`src/rtl/sakebi_ethernet_frame_tx_if.sv`:
```
// Byte-wide AXI-Stream bundle used on both sides of the Ethernet frame
// transmitter. The master drives data/valid/last, the slave drives ready.
interface sakebi_ethernet_frame_tx_if #(
  parameter int DATA_WIDTH = 8
) ();

  logic                  TVALID;
  logic                  TREADY;
  logic [DATA_WIDTH-1:0] TDATA;
  logic                  TLAST;

  modport master (
    output TVALID,
    output TDATA,
    output TLAST,
    input  TREADY
  );

  modport slave (
    input  TVALID,
    input  TDATA,
    input  TLAST,
    output TREADY
  );

endinterface : sakebi_ethernet_frame_tx_if

```
`src/rtl/sakebi_ethernet_frame_tx.sv`:
```
// Ethernet II frame transmitter.
// Serialises dst MAC, src MAC and EtherType (low byte of each field first),
// forwards the byte-wide payload and optionally zero-pads the payload up to
// MIN_PAYLOAD bytes. A single output register carries TDATA/TLAST/TVALID and
// advances whenever it is empty or the downstream accepts the current byte.
// FCS is not generated here.
module sakebi_ethernet_frame_tx #(
  parameter int DATA_WIDTH      = 8,
  parameter int MAC_ADDR_WIDTH  = DATA_WIDTH * 6,
  parameter int ETHERTYPE_WIDTH = DATA_WIDTH * 2,
  parameter int MIN_PAYLOAD     = 46,
  parameter bit PAD_EN          = 1'b1
) (
  input  logic                       i_axis_ACLK,
  input  logic                       i_axis_ARESET,
  sakebi_ethernet_frame_tx_if.slave  s_axis,
  sakebi_ethernet_frame_tx_if.master m_axis,
  input  logic [MAC_ADDR_WIDTH-1:0]  i_dst_mac_addr,
  input  logic [MAC_ADDR_WIDTH-1:0]  i_src_mac_addr,
  input  logic [ETHERTYPE_WIDTH-1:0] i_ethertype,
  input  logic                       i_specify_mac_en,
  input  logic [MAC_ADDR_WIDTH-1:0]  i_mac_addr,
  output logic                       o_busy
);

  // Payload counter only needs to reach MIN_PAYLOAD; it saturates there.
  localparam int                CNT_W        = $clog2(MIN_PAYLOAD + 1);
  localparam logic [CNT_W-1:0]  MIN_CNT      = CNT_W'(MIN_PAYLOAD);
  localparam logic [CNT_W-1:0]  CNT_ONE      = {{(CNT_W-1){1'b0}}, 1'b1};
  localparam logic [CNT_W-1:0]  CNT_ZERO     = {CNT_W{1'b0}};
  localparam logic [2:0]        LAST_MAC_IDX = 3'd5;

  // Each state names the field the next loaded output byte comes from.
  typedef enum logic [2:0] {
    ST_IDLE    = 3'd0,
    ST_DST     = 3'd1,
    ST_SRC     = 3'd2,
    ST_TYPE    = 3'd3,
    ST_PAYLOAD = 3'd4,
    ST_PAD     = 3'd5
  } state_t;

  state_t                      state_r, state_s;
  logic [2:0]                  idx_r, idx_s;
  logic [CNT_W-1:0]            cnt_r, cnt_s;
  logic [MAC_ADDR_WIDTH-1:0]   dst_r, dst_s;
  logic [MAC_ADDR_WIDTH-1:0]   src_r, src_s;
  logic [ETHERTYPE_WIDTH-1:0]  type_r, type_s;
  logic [DATA_WIDTH-1:0]       tdata_r, tdata_s;
  logic                        tlast_r, tlast_s;
  logic                        tvalid_r, tvalid_s;
  logic                        busy_r, busy_s;
  logic                        tready_s;
  logic                        load_s;
  logic [CNT_W-1:0]            cnt_inc_s;
  logic                        cnt_full_s;
  logic [MAC_ADDR_WIDTH-1:0]   src_sel_s;

  // Byte idx of a MAC address, byte 0 being bits [DATA_WIDTH-1:0].
  function automatic logic [DATA_WIDTH-1:0] mac_byte(
    input logic [MAC_ADDR_WIDTH-1:0] addr,
    input logic [2:0]                idx
  );
    mac_byte = addr[int'(idx) * DATA_WIDTH +: DATA_WIDTH];
  endfunction

  // Byte idx (0 or 1) of the EtherType, low byte first.
  function automatic logic [DATA_WIDTH-1:0] type_byte(
    input logic [ETHERTYPE_WIDTH-1:0] etype,
    input logic                       idx
  );
    type_byte = etype[int'(idx) * DATA_WIDTH +: DATA_WIDTH];
  endfunction

  // The output register may take a new byte when empty or being drained.
  assign load_s     = !tvalid_r || m_axis.TREADY;
  assign cnt_inc_s  = (cnt_r >= MIN_CNT) ? MIN_CNT : (cnt_r + CNT_ONE);
  assign cnt_full_s = (cnt_inc_s >= MIN_CNT);
  assign src_sel_s  = i_specify_mac_en ? i_mac_addr : i_src_mac_addr;

  // Next-state, header sequencing, output-register load and input handshake
  always_comb begin
    state_s  = state_r;
    idx_s    = idx_r;
    cnt_s    = cnt_r;
    dst_s    = dst_r;
    src_s    = src_r;
    type_s   = type_r;
    tdata_s  = tdata_r;
    tlast_s  = tlast_r;
    tready_s = 1'b0;
    // The TLAST byte leaving clears busy; a same-edge restart sets it again below.
    busy_s   = busy_r & ~(tvalid_r & tlast_r & m_axis.TREADY);
    if (load_s) begin
      tvalid_s = 1'b0;
    end else begin
      tvalid_s = tvalid_r;
    end

    case (state_r)
      ST_IDLE: begin
        if (s_axis.TVALID && load_s) begin
          dst_s    = i_dst_mac_addr;
          src_s    = src_sel_s;
          type_s   = i_ethertype;
          tdata_s  = mac_byte(i_dst_mac_addr, 3'd0);
          tlast_s  = 1'b0;
          tvalid_s = 1'b1;
          idx_s    = 3'd1;
          cnt_s    = CNT_ZERO;
          busy_s   = 1'b1;
          state_s  = ST_DST;
        end else begin
          state_s  = ST_IDLE;
        end
      end

      ST_DST: begin
        if (load_s) begin
          tdata_s  = mac_byte(dst_r, idx_r);
          tlast_s  = 1'b0;
          tvalid_s = 1'b1;
          if (idx_r == LAST_MAC_IDX) begin
            idx_s   = 3'd0;
            state_s = ST_SRC;
          end else begin
            idx_s   = idx_r + 3'd1;
          end
        end else begin
          state_s = ST_DST;
        end
      end

      ST_SRC: begin
        if (load_s) begin
          tdata_s  = mac_byte(src_r, idx_r);
          tlast_s  = 1'b0;
          tvalid_s = 1'b1;
          if (idx_r == LAST_MAC_IDX) begin
            idx_s   = 3'd0;
            state_s = ST_TYPE;
          end else begin
            idx_s   = idx_r + 3'd1;
          end
        end else begin
          state_s = ST_SRC;
        end
      end

      ST_TYPE: begin
        if (load_s) begin
          tdata_s  = type_byte(type_r, idx_r[0]);
          tlast_s  = 1'b0;
          tvalid_s = 1'b1;
          if (idx_r[0]) begin
            idx_s   = 3'd0;
            state_s = ST_PAYLOAD;
          end else begin
            idx_s   = 3'd1;
          end
        end else begin
          state_s = ST_TYPE;
        end
      end

      ST_PAYLOAD: begin
        // Input bytes pass straight into the output register, so ready
        // simply mirrors whether that register can take one.
        tready_s = load_s;
        if (s_axis.TVALID && load_s) begin
          tdata_s  = s_axis.TDATA;
          tvalid_s = 1'b1;
          cnt_s    = cnt_inc_s;
          if (s_axis.TLAST) begin
            if ((PAD_EN == 1'b0) || cnt_full_s) begin
              tlast_s = 1'b1;
              state_s = ST_IDLE;
            end else begin
              tlast_s = 1'b0;
              state_s = ST_PAD;
            end
          end else begin
            tlast_s = 1'b0;
          end
        end else begin
          state_s = ST_PAYLOAD;
        end
      end

      ST_PAD: begin
        if (load_s) begin
          tdata_s  = {DATA_WIDTH{1'b0}};
          tvalid_s = 1'b1;
          cnt_s    = cnt_inc_s;
          if (cnt_full_s) begin
            tlast_s = 1'b1;
            state_s = ST_IDLE;
          end else begin
            tlast_s = 1'b0;
          end
        end else begin
          state_s = ST_PAD;
        end
      end

      default: begin
        state_s  = ST_IDLE;
        tvalid_s = 1'b0;
        tlast_s  = 1'b0;
        busy_s   = 1'b0;
      end
    endcase
  end

  // State, latched header, counters and the single output register
  always_ff @(posedge i_axis_ACLK) begin
    if (i_axis_ARESET) begin
      state_r  <= ST_IDLE;
      idx_r    <= 3'd0;
      cnt_r    <= CNT_ZERO;
      dst_r    <= {MAC_ADDR_WIDTH{1'b0}};
      src_r    <= {MAC_ADDR_WIDTH{1'b0}};
      type_r   <= {ETHERTYPE_WIDTH{1'b0}};
      tdata_r  <= {DATA_WIDTH{1'b0}};
      tlast_r  <= 1'b0;
      tvalid_r <= 1'b0;
      busy_r   <= 1'b0;
    end else begin
      state_r  <= state_s;
      idx_r    <= idx_s;
      cnt_r    <= cnt_s;
      dst_r    <= dst_s;
      src_r    <= src_s;
      type_r   <= type_s;
      tdata_r  <= tdata_s;
      tlast_r  <= tlast_s;
      tvalid_r <= tvalid_s;
      busy_r   <= busy_s;
    end
  end

  assign m_axis.TVALID = tvalid_r;
  assign m_axis.TDATA  = tdata_r;
  assign m_axis.TLAST  = tlast_r;
  assign s_axis.TREADY = tready_s;
  assign o_busy        = busy_r;

endmodule : sakebi_ethernet_frame_tx

```
`src/flat_wrapper.sv`:
```
// flat-port wrapper written by rule: the top's interface ports become plain ports
module sakebi_ethernet_frame_tx_flat 
#(
  parameter int DATA_WIDTH      = 8,
  parameter int MAC_ADDR_WIDTH  = DATA_WIDTH * 6,
  parameter int ETHERTYPE_WIDTH = DATA_WIDTH * 2,
  parameter int MIN_PAYLOAD     = 46,
  parameter bit PAD_EN          = 1'b1
)
  (i_axis_ACLK, i_axis_ARESET, i_dst_mac_addr, i_src_mac_addr, i_ethertype, i_specify_mac_en, i_mac_addr, o_busy, s_axis_TVALID, s_axis_TDATA, s_axis_TLAST, s_axis_TREADY, m_axis_TVALID, m_axis_TDATA, m_axis_TLAST, m_axis_TREADY);
  sakebi_ethernet_frame_tx_if #(.DATA_WIDTH(DATA_WIDTH)) s_axis_i ();
  sakebi_ethernet_frame_tx_if #(.DATA_WIDTH(DATA_WIDTH)) m_axis_i ();
  input  logic i_axis_ACLK;
  input  logic i_axis_ARESET;
  input  logic [MAC_ADDR_WIDTH-1:0] i_dst_mac_addr;
  input  logic [MAC_ADDR_WIDTH-1:0] i_src_mac_addr;
  input  logic [ETHERTYPE_WIDTH-1:0] i_ethertype;
  input  logic i_specify_mac_en;
  input  logic [MAC_ADDR_WIDTH-1:0] i_mac_addr;
  output logic o_busy;
  input wire logic [$bits(s_axis_i.TVALID)-1:0] s_axis_TVALID;
  input wire logic [$bits(s_axis_i.TDATA)-1:0] s_axis_TDATA;
  input wire logic [$bits(s_axis_i.TLAST)-1:0] s_axis_TLAST;
  output wire logic [$bits(s_axis_i.TREADY)-1:0] s_axis_TREADY;
  output wire logic [$bits(m_axis_i.TVALID)-1:0] m_axis_TVALID;
  output wire logic [$bits(m_axis_i.TDATA)-1:0] m_axis_TDATA;
  output wire logic [$bits(m_axis_i.TLAST)-1:0] m_axis_TLAST;
  input wire logic [$bits(m_axis_i.TREADY)-1:0] m_axis_TREADY;
  assign s_axis_i.TVALID = s_axis_TVALID;
  assign s_axis_i.TDATA = s_axis_TDATA;
  assign s_axis_i.TLAST = s_axis_TLAST;
  assign s_axis_TREADY = s_axis_i.TREADY;
  assign m_axis_TVALID = m_axis_i.TVALID;
  assign m_axis_TDATA = m_axis_i.TDATA;
  assign m_axis_TLAST = m_axis_i.TLAST;
  assign m_axis_i.TREADY = m_axis_TREADY;
  sakebi_ethernet_frame_tx #(.DATA_WIDTH(DATA_WIDTH), .MAC_ADDR_WIDTH(MAC_ADDR_WIDTH), .ETHERTYPE_WIDTH(ETHERTYPE_WIDTH), .MIN_PAYLOAD(MIN_PAYLOAD), .PAD_EN(PAD_EN)) u_core (.i_axis_ACLK(i_axis_ACLK), .i_axis_ARESET(i_axis_ARESET), .s_axis(s_axis_i), .m_axis(m_axis_i), .i_dst_mac_addr(i_dst_mac_addr), .i_src_mac_addr(i_src_mac_addr), .i_ethertype(i_ethertype), .i_specify_mac_en(i_specify_mac_en), .i_mac_addr(i_mac_addr), .o_busy(o_busy));
endmodule
```
`config.mk`:
```
export PLATFORM = ihp-sg13g2
export DESIGN_NAME = sakebi_ethernet_frame_tx_flat
export DESIGN_NICKNAME = d
export VERILOG_FILES = /design/src/rtl/sakebi_ethernet_frame_tx_if.sv /design/src/rtl/sakebi_ethernet_frame_tx.sv /design/src/flat_wrapper.sv
export SDC_FILE = /design/constraint.sdc
export NUM_CORES = 1
export LEC_CHECK = 0
export ABC_AREA = 1
export BUFFER_PORTS_ARGS = -buffer_cell sg13g2_buf_2
export CAP_MARGIN = 10
export CORE_MARGIN = 22
export CORE_UTILIZATION = 34
export DETAILED_ROUTE_END_ITERATION = 10
export PLACE_DENSITY_LB_ADDON = 0.15
export SLEW_MARGIN = 5
export SYNTH_ARGS = -nofsm -noshare
export SYNTH_HDL_FRONTEND = slang
export SYNTH_SLANG_ARGS = --single-unit
```
`constraint.sdc`:
```
create_clock -name i_axis_ACLK -period 1.3 [get_ports i_axis_ACLK]
set_input_delay 0.13 -clock i_axis_ACLK [delete_from_list [all_inputs] [get_ports i_axis_ACLK]]
set_output_delay 0.13 -clock i_axis_ACLK [all_outputs]
set_load 0.01 [all_outputs]
```
==> results.yml, run 1 <==
timing:
  final.setup.tns_ns: 0
  timing.hold.ws_ns: 0.0125
  drv_fanout: 1
  tightestPinTransition_ns: 0.253
  fin_crit_sh_pct: 94.3
  setup_viol: 0
  hold_viol: 0
  drv_slew: 0
  slew_headroom_pct: 89.9
  fin_crit_ns: 1.23
  fmax_ghz: 0.816
  fin_skew_ns: 0.00466
  rsz0062_at_grt: "yes"
final_layout:
  area_growth_syn_to_layout_pct: 44.0
  diodes: 0
  drive_gt1_share_pct: 21.9
  final_area_mm2: 0.0205
  fill_cells: 2408
  final_common_cell: "buf_2"
  fin_nets: 1684
  layout_common_cells: "buf_2, a21oi_1, o21ai_1"
clock_tree:
  cts_buffer_depth: 3
  clock-sinks: 135
  clk_latency_ns: 0.37
  clock-root-buffer: "buf_8"
  cts_max_level: 5
  numCtsBuffers: 49
  cts.reportedPaths.clkPinSlew_ns: 0.02
  cts_tree: "built"
setup_path:
  critPathMaxStageDelay_ns: 0.20
  worst_ep_arrival_time_ns: 1.47
  start_kind: "flop"
  end_kind: "flop"
  path_cells: "buf_2 -> buf_4 -> buf_1 -> nand2_1 -> nand3_1 -> a21oi_1 -> o21ai_1 -> nand2_1 -> nor2_1 -> nor2b_1"
  path_class: "reg2reg"
  crit_path_top_delay_cell: "dfrbpq_2"
  reg2reg_depth: 10
  cpMostUsedCell: "nand2_1"
  worstPathRequired_ns: 1.55
  critPathMaxFanout: 7
grt:
  antenna_found_initial: 0
  grt_overflow: 0
  grt_pass1_wl_um: 56800
  grt_pass1_vias: 8395
  grt_max_degree: 17
  grt_usage_pct: 8.12
logic_synthesis:
  syn_area_mm2: 0.0142
  synth_cells: 964
  ys_warn_count: 1
  synth.distinct_cells: 29
  ys_seq_area_share_pct: 46.5
  syn_avg_cell_area_um2: 14.7
  ys_ff_latch: 135
die:
  die_width_um: 248
  nWellTaps: 0
  io_pins: 186
  num_rows: 53
  start_util_pct: 34.8
  dieArea_mm2: 0.0617
  die_y_um: 248
  core-area_mm2: 0.0409
place:
  dpl_cell_area_mm2: 0.0172
  port_buffers: 185
  place_congestion: 0.557
  dp_hpwl_um: 29800
route:
  dr.pass1.iters: 5
  num_vias: 7827
  wl_metal2_um: 19200
  ant_nets: 0
  dr_wl_metal3_um: 17500
  route.detailed.drc: 0
  dr_wl_metal4_um: 769
  wirelength_um: 37400
  drt_iter0_markers: 374
  vias_per_cell: 5.17
  post_drt_wl_per_cell_um: 24.7
power_and_ir_drop:
  p_switching_mw: 4.63
  clkPwrFrac_pct: 29.4
  seqPwrFrac_pct: 43.6
  cell_internal_pwr_mw: 13.1
  swShare_pct: 26.1
  p_leak_nw: 1420
  pwr-share-comb_pct: 27.0
  ir_drop_mv: 8.37
  cellPowerDensity_mw_per_mm2: 866
  finalPower_mw: 17.7
outcome:
  violations: "fanout limit"
  outcome: "complete, but fails checks"
worst_hold_path:
  hold_path_class: "in2reg"
  hold-path-cell-count: 3
flow_run:
  max_cap_violations: 0
[power by group through the flow]
stage	Combinational (mW)	Sequential, mW	Clock (mW)
after floorplan	3.29	7.59	0
after global placement	4.42	7.77	0
after detailed placement	4.45	7.77	0
after CTS	4.69	7.74	5.28
after global routing	5.35	7.82	5.48
final	4.79	7.72	5.21
[repair_timing]
item                                   4_1_cts  5_1_grt
hold buffers                                97        1
setup endpoints to repair                   35       42
gates resized for setup                      8       16
pin swaps                                    0        3
setup buffers                                0        5
endpoints found under the hold margin       94        1
[final timing paths]
path                                        from                      to  slack [ns]
worst max-delay path             u_core.idx_r[0]  u_core.m_axis.TDATA[1]        0.07
worst min-delay path              i_mac_addr[11]        u_core.src_r[11]        0.01
worst max register to register   u_core.idx_r[0]  u_core.m_axis.TDATA[1]        0.07
worst min register to register  u_core.dst_r[36]        u_core.dst_r[36]        0.29
[stage by stage]
stage / instances / utilization, % / worst slack [ns]
2_1_floorplan: 1098 / - / 0.172
4_1_cts: 1509 / 49.8 / 0.0151
6_report: 1515 / 50.1 / 0.0746
3_3_place_gp: 1353 / 42.0 / 0.0472
5_1_grt: 1515 / 50.1 / -0.0181
3_5_place_dp: 1356 / 42.1 / -0.156
[metal layers]
metal / GRT usage, % / share of wire [%] / up-vias
Metal1: - / - / 4304
Metal5: 0 / 0 / -
Metal3: 13.9 / 47 / 118
Metal2: 19.0 / 51 / 3405
Metal4: 0.0638 / 2.1 / 0
[worst max-delay path, delay by kind of cell (launching register included)]
kind | cells | cell delay (ns)
and+or+nand+nor | 5 | 0.33
buffers and inverters | 3 | 0.32
AOI/OAI and AO/OA | 2 | 0.24
DFF | 1 | 0.20
[synthesized netlist by cell type (all sizes together)]
| library cell | n | area [µm²] |
|---|---|---|
| o21ai | 139 | 1260 |
| a21oi | 211 | 1960 |
| nand2 | 80 | 617 |
| nand4 | 1 | 10.9 |
| inv | 102 | 621 |
| nor3 | 4 | 50.8 |
| a22oi | 27 | 293 |
| a221oi | 1 | 14.5 |
| buf | 74 | 1040 |
| nor2 | 45 | 356 |
| nand2b | 34 | 308 |
| dfrbpq | 135 | 6610 |
| nand3 | 33 | 299 |
| a21o | 13 | 165 |
| nor2b | 64 | 591 |
| tiehi | 1 | 7.26 |
[kinds of logic (layout without fill, tap and decap cells)]
kind of cell | Yosys count | after routing | synth area share [%]
flops | 135 | 135 | 46.5
compound gates | 391 | 391 | 26.0
other cells | 1 | 135 | 0.0511
simple gates | 261 | 261 | 15.7
buf+inv | 176 | 593 | 11.7
[cell type report]
cell class / count / area (µm²) / share of cell area (%)
clock buffers: 49 / 1500 / 7.35
clock inverters: 7 / 38.1 / 0.186
inverters: 102 / 622 / 3.04
multi-input cells: 652 / 5940 / 29.0
flip-flops and latches: 135 / 6620 / 32.4
tie cells: 135 / 980 / 4.79
repair buffers: 435 / 4750 / 23.2
[sequential cells by signal, indices dropped and copies added, names as in the netlist, 3 cells and up]
signal,count
u_core.src_r,48
u_core.dst_r,48
u_core.state_r,3
u_core.cnt_r,6
u_core.idx_r,3
u_core.m_axis.TDATA,8
u_core.type_r,16
No activity file was read; power rests on OpenSTA's default activity.
==> run 2: changes to the inputs <==
- CORE_UTILIZATION: 34 -> 56
- CTS_CLUSTER_DIAMETER: not set -> 100
==> run 2 against run 1 <==
The run still ends with fanout limit unresolved; final cell count decreased by 0.92%; count of clock-buffer cells in the layout unchanged; via count increased by 7.8%; die area decreased by 33%; final area decreased by 0.85%; total power increased by 0.32%; routed wire length increased by 3.6%; sequential share of layout area increased by 0.27 points; critical endpoint is now u_core.src_r[44]; sequential power about the same; combinational power about the same.
==> results.yml, run 2 (synthesis results as in run 1) <==
die:
  die_y_um: 203
  dieArea_mm2: 0.0413
  core-area_mm2: 0.0246
  die_width_um: 203
  start_util_pct: 57.7
  num_rows: 41
  io_pins: 186
  nWellTaps: 0
setup_path:
  path_class: "reg2reg"
  critPathMaxStageDelay_ns: 0.23
  critPathBufInv: 7
  start_kind: "flop"
  crit_family: "buffers and inverters"
  end_kind: "flop"
  worstPathRequired_ns: 1.54
  path_cells: "inv_16 -> nand2_2 -> inv_2 -> nand2_2 -> nor2_2 -> buf_8 -> buf_4 -> buf_2 -> buf_4 -> buf_1 -> a21oi_1"
  worst_ep_arrival_time_ns: 1.46
  critPathMaxFanout: 8
  crit_path_top_delay_cell: "dfrbpq_2"
clock_tree:
  cts_max_level: 5
  cts_tree: "built"
  clock-root-buffer: "buf_8"
  cts_buffer_depth: 3
  cts.reportedPaths.clkPinSlew_ns: 0.03
  clock-sinks: 135
  numCtsBuffers: 49
  clk_latency_ns: 0.37
route:
  dr.pass1.iters: 5
  num_vias: 8436
  dr_wl_metal4_um: 1920
  drt_iter0_markers: 497
  dr_wl_metal3_um: 15900
  wirelength_um: 38800
  wl_metal2_um: 21000
  vias_per_cell: 5.62
  ant_nets: 0
  post_drt_wl_per_cell_um: 25.8
  route.detailed.drc: 0
power_and_ir_drop:
  p_switching_mw: 4.79
  pwr-share-comb_pct: 26.8
  ir_drop_mv: 16.9
  swShare_pct: 26.9
  finalPower_mw: 17.8
  p_leak_nw: 446
  seqPwrFrac_pct: 43.6
  cell_internal_pwr_mw: 13.0
  cellPowerDensity_mw_per_mm2: 876
  clkPwrFrac_pct: 29.6
timing:
  fmax_ghz: 0.818
  drv_fanout: 1
  hold_viol: 0
  rsz0062_at_grt: "no"
  drv_slew: 0
  fin_crit_sh_pct: 94.0
  setup_viol: 0
  fin_crit_ns: 1.22
  slew_headroom_pct: 90.9
  fin_skew_ns: 0.00916
  tightestPinTransition_ns: 0.227
grt:
  grt_max_degree: 17
  grt_overflow: 0
  grt_usage_pct: 12.4
  grt_pass1_wl_um: 58900
  antenna_found_initial: 0
  grt_pass1_vias: 8516
flow_run:
  max_cap_violations: 0
final_layout:
  top_regs: "u_core.dst_r: 48 flops, u_core.src_r: 48 flops, u_core.type_r: 16 flops"
  fin_nets: 1670
  layout_common_cells: "buf_2, a21oi_1, o21ai_1"
  final_cell_count_no_fill: 1501
  drive_gt1_share_pct: 22.4
  multi_input_comb_area_mm2: 0.00594
  seq_area_mm2: 0.00662
  area_growth_syn_to_layout_pct: 42.8
  diodes: 0
  fill_cells: 980
  final_common_cell: "buf_2"
outcome:
  outcome: "complete, but fails checks"
  violations: "fanout limit"
place:
  port_buffers: 185
  place_congestion: 0.600
  dp.cells: 1347
  dp_hpwl_um: 27600
worst_hold_path:
  hold_path_class: "in2reg"
## run 2: changes by cell type in the layout (fill, tap and decap cells not counted)
cell,change
buf_1,-18
buf_2,+7
buf_4,+5
buf_8,-6
dfrbpq_1,+1
dfrbpq_2,-1
dlygate4sd3_1,-2
nor2_1,+1
nor2_2,-1
## run 2: power groups by stage
stage          registers, mW  logic [mW]  clock network [mW]
3_5_place_dp            7.77        4.35                   0
5_1_grt                 7.83        5.22                5.45
4_1_cts                 7.73        4.59                5.22
6_report                7.75        4.76                5.26
2_1_floorplan           7.59        3.29                   0
3_3_place_gp            7.75        4.26                   0
## run 2: worst reg2reg max path, stage delays in order, from the launching register on
cell	delay [ns]
dfrbpq_2	0.23
inv_16	0.04
nand2_2	0.05
inv_2	0.04
nand2_2	0.06
nor2_2	0.08
buf_8	0.10
buf_4	0.12
buf_2	0.10
buf_4	0.11
buf_1	0.10
a21oi_1	0.07
## run 2: stage by stage
step                hold WS [ns]  utilization [%]  cell area (µm²)  worst slack (ns)  setup TNS, ns
global route             0.00647             82.4            20300           0.00296              0
finish                   0.00964             82.4            20300            0.0778              0
CTS                     0.000392             82.2            20200           0.00866              0
floorplan                  0.230                -            15200             0.172              0
global placement           0.276             69.5            17100            0.0417              0
detailed placement         0.281             69.5            17100           -0.0633         -0.231
## run 2: worst paths after layout
check / startpoint / endpoint / slack [ns] / cells after the start
max: u_core.state_r[0] / u_core.src_r[44] / 0.08 / 11
min: i_dst_mac_addr[38] / u_core.dst_r[38] / 0.01 / 3
max reg2reg: u_core.state_r[0] / u_core.src_r[44] / 0.08 / 11
min reg2reg: u_core.dst_r[33] / u_core.dst_r[33] / 0.29 / 2
## run 2: area by class of cell
type                       count  share of cell area [%]
clock inverter                 7                   0.188
multi-input combinational    652                    29.3
tie                          135                    4.83
clock buffer                  49                    7.41
sequential                   135                    32.6
timing repair buffer         421                    22.6
inverter                     102                    3.07
## run 2: repair_timing
item                                    in CTS  in global routing
resized for setup                            2                 14
hold endpoints to repair                    93                  0
setup buffers                                0                  2
pin swaps                                    0                  1
hold buffers                                96                  0
endpoints found under the setup margin      11                 77
## run 2: routing by layer
layer,track usage [%],part of all wire [%],vias to the layer above
Metal1,-,-,4273
Metal5,0,0,-
Metal2,32.6,54,3853
Metal3,18.3,41,310
Metal4,0.480,4.9,0
==> run 3: changes to the inputs <==
- clock period: 1.3 -> 1.4 ns (I/O delays scaled with it)
==> run 3 against run 2 <==
The run still ends with fanout limit unresolved; core utilization down 1.5 points; final area decreased by 1.9%; sequential power fell by 7.2%; non-clock buffer count decreased by 20; critical endpoint is now u_core.m_axis.TDATA[6]; highest routed layer unchanged.
==> results.yml, run 3 (synthesis results as in run 1) <==
worst_hold_path:
  hold_path_class: "in2reg"
  hp-start: "i_mac_addr[23]"
  hold-path-cell-count: 3
  min_to: "u_core.src_r[23]"
setup_path:
  crit_path_top_delay_cell: "dfrbpq_1"
  worst_ep_arrival_time_ns: 1.57
  path_class: "reg2reg"
  r2r_start: "u_core.m_axis.TVALID"
  start_kind: "flop"
  r2r_slack_ns: 0.08
  end_kind: "flop"
  critPathMaxFanout: 8
  worstPathRequired_ns: 1.65
  critPathMaxStageDelay_ns: 0.19
  startpoint: "u_core.m_axis.TVALID"
  critPathBufInv: 4
  r2r_end: "u_core.m_axis.TDATA[6]"
  reg2reg_depth: 10
  path_cells: "nor2b_1 -> buf_2 -> inv_4 -> o21ai_1 -> a21oi_2 -> nand2_2 -> buf_8 -> buf_2 -> a21o_1 -> a21oi_2"
  crit_family: "buffers and inverters"
place:
  port_buffers: 185
  place_congestion: 0.601
  pre_cts_slack_ns: 0.0659
  dp_hpwl_um: 27500
power_and_ir_drop:
  ir_drop_mv: 11.8
  cellPowerDensity_mw_per_mm2: 819
  p_leak_nw: 460
route:
  post_drt_wl_per_cell_um: 25.4
  dr_wl_metal4_um: 1620
  vias_per_cell: 5.59
  ant_nets: 0
  dr_wl_metal3_um: 15600
  wl_metal2_um: 20300
  drt_iter0_markers: 452
  route.detailed.drc: 0
  wirelength_um: 37600
  dr.pass1.iters: 5
  num_vias: 8274
die:
  nWellTaps: 0
  die_y_um: 203
  dieArea_mm2: 0.0413
  num_rows: 41
  die_width_um: 203
  core-area_mm2: 0.0246
  start_util_pct: 57.7
  io_pins: 186
outcome:
  outcome: "complete, but fails checks"
  violations: "fanout limit"
timing:
  fin_crit_ns: 1.32
  drv_slew: 0
  layout_setup_ws_ns: 0.0818
  slew_headroom_pct: 89.4
  drv_fanout: 1
  fin_crit_sh_pct: 94.2
  fmax_ghz: 0.759
  tightestPinTransition_ns: 0.265
  rsz0062_at_grt: "no"
  fin_skew_ns: 0.00867
  setup_viol: 0
  hold_viol: 0
  final.setup.tns_ns: 0
grt:
  grt_overflow: 0
  grt_max_degree: 17
  grt_usage_pct: 12.1
  antenna_found_initial: 0
  grt_pass1_vias: 8370
  grt_pass1_wl_um: 57300
final_layout:
  area_growth_syn_to_layout_pct: 40.2
  final_common_cell: "buf_2"
  diodes: 0
  drive_gt1_share_pct: 20.8
  top_regs: "u_core.dst_r: 48 flops, u_core.src_r: 48 flops, u_core.type_r: 16 flops"
  fin_nets: 1650
  layout_common_cells: "buf_2, a21oi_1, o21ai_1"
clock_tree:
  cts_buffer_depth: 3
  clock-sinks: 135
  cts_setup_buffers: 0
  cts.reportedPaths.clkPinSlew_ns: 0.02
  clock-root-buffer: "buf_8"
  clk_latency_ns: 0.37
  numCtsBuffers: 49
  cts_tree: "built"
  cts_max_level: 5
flow_run:
  max_cap_violations: 0
==> run 3: how the worst max path moves through the flow <==
stage / end / slack (ns) / depth (start not counted)
2_1_floorplan: u_core.state_r[0] / 0.27 / 8
3_3_place_gp: u_core.state_r[0] / 0.12 / 8
3_5_place_dp: u_core.src_r[0] / 0.07 / 10
4_1_cts: u_core.src_r[1] / 0.04 / 10
5_1_grt: u_core.src_r[19] / 0.003 / 10
6_report: u_core.m_axis.TDATA[6] / 0.08 / 10
==> run 3: per-stage QoR <==
stage	std cells	hold WS, ns	util, %	total power, mW	instance area (µm²)
after floorplan	1098	0.240	-	10.1	15200
after global placement	1337	0.278	68.7	11.1	16900
after detailed placement	1337	0.280	68.7	11.1	16900
final	1481	0.0197	80.9	16.3	19900
after global routing	1481	0.00508	80.9	17.0	19900
after CTS	1477	0.000486	80.5	16.2	19800
==> run 3: repair_timing <==
item                                   4_1_cts  5_1_grt
endpoints found under the hold margin       84        4
hold buffers                                84        4
resized for setup                            0       11
setup endpoints to repair                    0       44
==> run 3: power breakdown <==
part,switching (mW),internal [mW]
Clock,1.46,3.40
Combinational,2.46,1.79
Sequential,0.448,6.74
Total,4.37,11.9
==> run 3: cell type report <==
type,instances,area [µm²]
clock inverter,7,38.1
sequential,135,6620
inverter,102,621
tie,135,980
clock buffer,49,1500
fill,994,4710
timing repair buffer,401,4230
multi-input combinational,652,5930
==> run 3: tightest hold or removal path, delay by kind of cell <==
kind / cells / cell delay, ns
compound gates: 2 / 0.15
buf+inv: 1 / 0.06
==> run 3: routing by layer <==
layer   track usage, %  share of wire [%]
Metal2            31.3                 54
Metal3            18.1                 42
Metal4           0.469                4.3
Metal5               0                  0
